`config.mk`:
```
export PLATFORM = asap7
export DESIGN_NAME = decode_stage
export DESIGN_NICKNAME = d
export VERILOG_FILES = /design/src/rtl/decode_stage.sv
export SDC_FILE = /design/constraint.sdc
export NUM_CORES = 2
export LEC_CHECK = 0
export BUFFER_PORTS_ARGS = -buffer_cell BUFx2_ASAP7_75t_R
export CAP_MARGIN = 20
export CORE_ASPECT_RATIO = 0.75
export CORE_MARGIN = 1.2
export CORE_UTILIZATION = 45
export CORNER = BC
export CTS_BUF_LIST = BUFx16f_ASAP7_75t_R
export CTS_CLUSTER_SIZE = 12
export DETAILED_ROUTE_END_ITERATION = 6
export PLACE_DENSITY = 0.63
export SYNTH_ARGS = -nofsm -noshare
export SYNTH_HDL_FRONTEND = slang
export SYNTH_SLANG_ARGS = --single-unit
```
`constraint.sdc`:
```
# times in ps, capacitances in fF
create_clock -name clk -period 350 [get_ports clk]
set_input_delay 17.5 -clock clk [delete_from_list [all_inputs] [get_ports clk]]
set_output_delay 17.5 -clock clk [all_outputs]
set_load 5 [all_outputs]
```
`src/rtl/decode_stage.sv`:
```
// ID stage: opcode decode, 32x32 register file, branch target, and the ID/EX pipeline register.
// Optional REGFILE_BYPASS_EN: same-cycle writeback data is forwarded to the register reads.
module decode_stage #(
    parameter int NREGS = 32,
    parameter int PCW   = 5,
    parameter int GHRW  = 4
) (
    input  logic            clk,
    input  logic            reset,
    input  logic [31:0]     instr_d,
    input  logic [PCW-1:0]  pc_d,
    input  logic            prediction_d,
    input  logic            hit_d,
    input  logic [GHRW-1:0] ghr_d,
    input  logic            id_ex_write,
    input  logic            id_ex_flush,
    input  logic            wb_we,
    input  logic [4:0]      wb_addr,
    input  logic [31:0]     wb_data,
    output logic [5:0]      opcode_o,
    output logic [31:0]     target_addr_o,
    output logic [4:0]      rs_o,
    output logic [4:0]      rt_o,
    output logic [31:0]     rs_data_e,
    output logic [31:0]     rt_data_e,
    output logic [31:0]     imm_e,
    output logic [4:0]      rs_e,
    output logic [4:0]      rt_e,
    output logic [4:0]      rd_e,
    output logic [5:0]      funct_e,
    output logic [PCW-1:0]  pc_e,
    output logic            prediction_e,
    output logic            hit_e,
    output logic [GHRW-1:0] pc_xor_ghr_e,
    output logic            reg_write_e,
    output logic            mem_read_e,
    output logic            mem_write_e,
    output logic            mem_to_reg_e,
    output logic            alu_src_e,
    output logic            reg_dst_e,
    output logic            branch_e,
    output logic            bne_e,
    output logic            jump_e,
    output logic            link_e,
    output logic            rtype_e
);

    typedef enum logic [5:0] {
        OP_RTYPE = 6'h00,
        OP_J     = 6'h02,
        OP_JAL   = 6'h03,
        OP_BEQ   = 6'h04,
        OP_BNE   = 6'h05,
        OP_ADDI  = 6'h08,
        OP_LW    = 6'h23,
        OP_SW    = 6'h2B
    } opcode_t;

    typedef struct packed {
        logic reg_write;
        logic mem_read;
        logic mem_write;
        logic mem_to_reg;
        logic alu_src;
        logic reg_dst;
        logic branch;
        logic bne;
        logic jump;
        logic link;
        logic rtype;
    } ctrl_t;

    logic [31:0] regs [NREGS];
    logic [31:0] imm_sext;
    logic [31:0] rs_val;
    logic [31:0] rt_val;
    ctrl_t       ctrl_d;
    ctrl_t       ctrl_e;

    assign opcode_o      = instr_d[31:26];
    assign rs_o          = instr_d[25:21];
    assign rt_o          = instr_d[20:16];
    assign imm_sext      = {{16{instr_d[15]}}, instr_d[15:0]};
    assign target_addr_o = {{(32-PCW){1'b0}}, pc_d} + 32'd1 + imm_sext;

    always_comb begin
        ctrl_d = '0;
        case (opcode_o)
            OP_RTYPE: begin ctrl_d.reg_write = 1'b1; ctrl_d.reg_dst = 1'b1; ctrl_d.rtype = 1'b1; end
            OP_ADDI:  begin ctrl_d.reg_write = 1'b1; ctrl_d.alu_src = 1'b1; end
            OP_LW: begin
                ctrl_d.reg_write  = 1'b1;
                ctrl_d.mem_read   = 1'b1;
                ctrl_d.mem_to_reg = 1'b1;
                ctrl_d.alu_src    = 1'b1;
            end
            OP_SW:    begin ctrl_d.mem_write = 1'b1; ctrl_d.alu_src = 1'b1; end
            OP_BEQ:   ctrl_d.branch = 1'b1;
            OP_BNE:   begin ctrl_d.branch = 1'b1; ctrl_d.bne = 1'b1; end
            OP_J:     ctrl_d.jump = 1'b1;
            OP_JAL:   begin ctrl_d.jump = 1'b1; ctrl_d.link = 1'b1; ctrl_d.reg_write = 1'b1; end
            default:  ctrl_d = '0;
        endcase
    end

    // Reset clears the whole array; a writeback in the same cycle is dropped.
    always_ff @(posedge clk) begin
        if (reset) begin
            for (int unsigned i = 0; i < NREGS; i++) regs[i] <= '0;
        end else if (wb_we && wb_addr != '0) begin
            regs[wb_addr] <= wb_data;
        end
    end

    always_comb begin
`ifdef REGFILE_BYPASS_EN
        rs_val = (rs_o == '0) ? '0 : (wb_we && wb_addr == rs_o) ? wb_data : regs[rs_o];
        rt_val = (rt_o == '0) ? '0 : (wb_we && wb_addr == rt_o) ? wb_data : regs[rt_o];
`else
        rs_val = (rs_o == '0) ? '0 : regs[rs_o];
        rt_val = (rt_o == '0) ? '0 : regs[rt_o];
`endif
    end

    always_ff @(posedge clk) begin
        if (reset || id_ex_flush) begin
            rs_data_e    <= '0;
            rt_data_e    <= '0;
            imm_e        <= '0;
            rs_e         <= '0;
            rt_e         <= '0;
            rd_e         <= '0;
            funct_e      <= '0;
            pc_e         <= '0;
            prediction_e <= 1'b0;
            hit_e        <= 1'b0;
            pc_xor_ghr_e <= '0;
            ctrl_e       <= '0;
        end else if (id_ex_write) begin
            rs_data_e    <= rs_val;
            rt_data_e    <= rt_val;
            imm_e        <= imm_sext;
            rs_e         <= rs_o;
            rt_e         <= rt_o;
            rd_e         <= instr_d[15:11];
            funct_e      <= instr_d[5:0];
            pc_e         <= pc_d;
            prediction_e <= prediction_d;
            hit_e        <= hit_d;
            pc_xor_ghr_e <= pc_d[GHRW-1:0] ^ ghr_d;
            ctrl_e       <= ctrl_d;
        end
    end

    assign reg_write_e  = ctrl_e.reg_write;
    assign mem_read_e   = ctrl_e.mem_read;
    assign mem_write_e  = ctrl_e.mem_write;
    assign mem_to_reg_e = ctrl_e.mem_to_reg;
    assign alu_src_e    = ctrl_e.alu_src;
    assign reg_dst_e    = ctrl_e.reg_dst;
    assign branch_e     = ctrl_e.branch;
    assign bne_e        = ctrl_e.bne;
    assign jump_e       = ctrl_e.jump;
    assign link_e       = ctrl_e.link;
    assign rtype_e      = ctrl_e.rtype;

endmodule

```
# Word level (Yosys, flattened, before mapping)
# Memories as Yosys holds them, arrays and structs flattened.
# Index checks and enable logic that the tools add are counted.
# op_classes
reduce_logical	11
muxes	19
add_sub_neg	2
bitwise	1
n_eq_ne	7
# ops
cell	n
two-way mux 32 bit	3
OR reduction 32 bit	1
adder 7 x 16 -> 17 bit	1
two-way mux 1 bit	15
equality test 6 x 2 -> 1 bit, second input constant	2
equality test 6 x 3 -> 1 bit, second input constant	2
equality test 6 bit, second input constant	2
logical NOT 5 bit	2
adder 5 x 1 -> 6 bit, second input constant	1
equality test 6 x 4 -> 1 bit, second input constant	1
logical NOT 6 bit	1
two-way mux 5 bit	1
nonzero test 5 bit	1
OR reduction 2 bit	2
OR reduction 4 bit	1
XOR 4 bit	1
OR reduction 3 bit	1
logical AND 1 bit	1
logical OR 1 bit	1
# word_totals
inputBits	85
ramBits	1024
output_inout_bits	187
wordCells	61
reg_bits	121
mem_count	1
# mem_list
name	depth	width	read_ports	rd_clocked_by_memory_dff	wr	line	text
regs	32	32	2	0	32	73	logic [31:0] regs [NREGS];

# Longest topological paths before layout
# logic_depth
word_depth	7
depth_mapped	12
mapped_depth_nobuf	10

# Worst setup path after synthesis
# OpenSTA, ideal clock, no wires.
# synth_timing
path_kind	input-to-output
startpoint	input pc_d[0]
endpoint	output target_addr_o[17]
arrival_ps	331.3
slack_ps	1.2
cell_stages	11
path_buffers	2
required_time_ps	332.5
cell_sequence	BUFx3 -> AND4x1 -> INVx1 -> FAx1 -> AND3x1 -> OA22x2 -> OR3x1 -> OA31x2 -> OA21x2 -> NOR2x1 -> BUFx2
# synth_between
elab_chain_len	2
# synth_rtl
item	line	text
start: declaration	11	input logic [PCW-1:0] pc_d,
adder 5 x 1 -> 6 bit	84	assign target_addr_o = {{(32-PCW){1'b0}}, pc_d} + 32'd1 + imm_sext;
adder 7 x 16 -> 17 bit	84	
end: declaration	21	output logic [31:0] target_addr_o,
# No other way between the ends.

# Worst setup path after layout
# layout_timing
startpoint	input pc_d[2]
endpoint	output target_addr_o[21]
# The elaborated chain is that of the path after synthesis.

==> results_dict.tcl <==
set metrics [dict create \
    status "finished, final reports clean" \
    hpwl_mm 19.0 \
    fin_nets 7710 \
    synth_commonest_cells "1214 x OA21x2, 1102 x DFFHQNx1, 967 x OA211x2, 875 x NAND2x1, 857 x BUFx2" \
    regArea_um2 321 \
    drc 0 \
    wl_m2_mm 11.1 \
    synth_top_flop_cell "DFFHQNx1" \
    fin_cells 8068 \
    syn_inst 7650 \
    reg2reg_slack_ps 158 \
    switching_share_pct 27.1 \
    drt-wirelength-per-cell_um 3.92 \
    cts_buffer_depth 3 \
    cts_setup_buffers 0 \
    cts_tree "built" \
    antenna_left 0 \
    clock-sinks 1102 \
    whs_endpoint "regs[2][23]" \
    gp_routability_congestion 0.587 \
    core_area_um2 2080 \
    fin_crit_ps 340 \
    drt-total-wl_mm 31.6 \
    synth_xor_area_share_pct 0.408 \
    crit_type "input pin to output pin" \
    yosysMostFrequentCell "OA21x2" \
    r2r_start "regs[3][22]" \
    hp-class "input pin to register" \
    worst_pin_slew_ps 314 \
    hold_viol 0 \
    rsz0062_at_grt "no" \
    power_switching_uw 3080 \
    vias_per_cell 9.73 \
    drtIter0Drc 1958 \
    critPathSlowestCell "FAx1" \
    ys_top_cells_by_area "DFFHQNx1 34%, OA21x2 13%, OA211x2 12%" \
    cts_hold_buf 293 \
    placed_area_um2 933 \
    powerDensity_nw_per_um2 11500 \
    cts-htree-levels 3 \
    finClkSkew_ps 9.88 \
    wl_m3_mm 14.4 \
    crit_fanout 16 \
    p_seq_share_pct 43.6 \
    synth_fp_nets 7738 \
    cts-root-buf "BUFx16f" \
    pwr-share-clk_pct 41.0 \
    finalSetupTns_ps 0 \
    fillerInstances 10268 \
    wl_m4_mm 5.13 \
    ys_seq_area_share_pct 34.1 \
    die-width_um 55.2 \
    power_frac_comb_pct 15.4 \
    setup_viol 0 \
    cp-start-kind "input pin" \
    grt_max_degree 114 \
    via_count 78463 \
    place_inst 7665 \
    io_buffer_count 271 \
    peakVddDrop_v 0.00640 \
    synth_comb_area_leader "compound AO/OA/AOI/OAI gates" \
    synth_warnings 1 \
    crit_top_cell "BUFx2" \
    design_area_um2 989 \
    area_delta_synth_final_pct 4.96 \
    reg2reg_to "rt_data_e[22]" \
    post-route-period-util_pct 97.1 \
    synth_top_area_share_pct 34.1 \
    fp-row-count 146 \
    io_pins 272 \
    fin_util_pct 47.6 \
    grtUsageTotal_pct 15.6 \
    ff2ff_path_depth 6 \
    syn_area_um2 943 \
    cts_inserted_buffers 101 \
    die_area_um2 2320 \
    slew_viol_final 0 \
    yosys.cell_types.count 39 \
    ys_seq_elements 1102 \
    internal-power_uw 8280 \
    antenna_cells 0 \
    endpoint_kind "output pin" \
    synth_area_per_cell_um2 0.123 \
    synth_area_leader_cell "DFFHQNx1" \
    synthSimpleGateAreaFrac_pct 14.4 \
    dr.pass1.iters 5 \
    synth_compound_area_share_pct 40.6 \
    clkLatencyLatePin_ps 80 \
    grt_overflow 0 \
    worstHoldStart "wb_data[23]" \
    grt_pass1_vias 64174 \
    multi_input_area_um2 523 \
    required_ps 333 \
    synthArstFlopShare_pct 0 \
    synthAdderAreaFrac_pct 0.0650 \
    clkSlewWorstSetupHoldPaths_ps 9 \
    path_cells "BUFx2 -> BUFx2 -> AND4x1 -> INVx1 -> FAx1 -> BUFx3 -> AND4x1 -> OR3x1 -> OA31x2 -> OA21x2 -> NOR2x1 -> BUFx2" \
    power.leakage_uw 0.707 \
    worst_path_largest_cell_delay_ps 48 \
    cts.repair.resized 0 \
    arrival_ps 323 \
    whs_path_depth 3 \
    drive_gt1_share_pct 44.6 \
    grt_pass1_wl_mm 43.5 \
    fp.dieH_um 42.0 \
    slew_headroom_pct 1.84 \
    fmax_mhz 2940 \
    cap_viol_max_count 0 \
    start_util_pct 45.3 \
]
cells by family (layout without fill, tap and decap cells):
logic type | Yosys count | count (layout)
compound gates | 3452 | 3452
xor+xnor | 24 | 24
fa+ha+maj | 3 | 3
buf+inv | 1559 | 1537
flops | 1102 | 1102
simple gates | 1510 | 1510
state kept, by name, summed over array words and instances (netlist names), 4 cells and up:
signal        cells
rs_e              5
rs_data_e        32
rt_e              5
imm_e            16
regs            992
pc_e              5
rt_data_e        32
pc_xor_ghr_e      4
through the flow:
step                hold WS [ps]  setup WS (ps)  total power (µW)
floorplan                   23.1           1.19              6450
global placement            39.9           24.8              6700
detailed placement          40.1           22.4              6710
CTS                       0.0638           17.3             11300
global route                5.78           2.25             11500
finish                      10.4           9.98             11400
worst max-delay path: cells and delay by family:
kind / cells / cell delay [ps]
fa+ha+maj: 1 / 48
simple gates: 4 / 103
buf+inv: 5 / 98
compound gates: 2 / 50
metal layers:
layer	vias to the layer above	part of all wire, %	track usage, %
M7	-	0	0
M6	0	0.11	0.0770
M5	28	3.0	2.95
M4	752	16	6.10
M3	6979	46	30.2
M2	43675	35	37.2
M1	27029	-	-
power groups by stage:
stage,clock (µW),combinational [µW],sequential (µW)
floorplan,0,1370,5070
global placement,0,1630,5080
detailed placement,0,1630,5080
CTS,4650,1710,4960
global route,4800,1790,4950
finish,4660,1750,4950
final cells by class:
type                    instances  share of cell area (%)
multi-input cells            4989                    52.9
flip-flops and latches       1102                    32.5
repair buffers                832                    7.20
clock buffers                 101                    3.27
inverters                     596                    2.66
well taps                     440                    1.30
clock inverters                 8                   0.215
layout by cell type, fill, tap and decap left out, types with 7 or more instances in the layout:
master	count
OA211x2	967
AO21x1	150
AO221x1	10
NOR2x1	21
BUFx16f	102
DFFHQNx1	1102
OR3x1	57
AND3x1	105
BUFx3	176
AND2x2	100
OAI21x1	774
BUFx6f	91
OR2x2	116
XOR2x2	10
AOI211x1	19
INVx1	585
AO32x1	301
OR3x2	11
AND4x1	8
OR4x1	198
BUFx2	557
OA21x2	1214
NAND2x1	872
XNOR2x2	14
OAI22x1	7
worst max-delay path by stage:
stage	endpoint	cells past startpoint	from
finish	target_addr_o[21]	12	pc_d[2]
global route	target_addr_o[21]	12	pc_d[2]
CTS	target_addr_o[21]	12	pc_d[2]
global placement	target_addr_o[20]	11	pc_d[0]
floorplan	target_addr_o[17]	11	pc_d[0]
detailed placement	target_addr_o[21]	12	pc_d[0]
No activity file was read; power rests on OpenSTA's default activity.
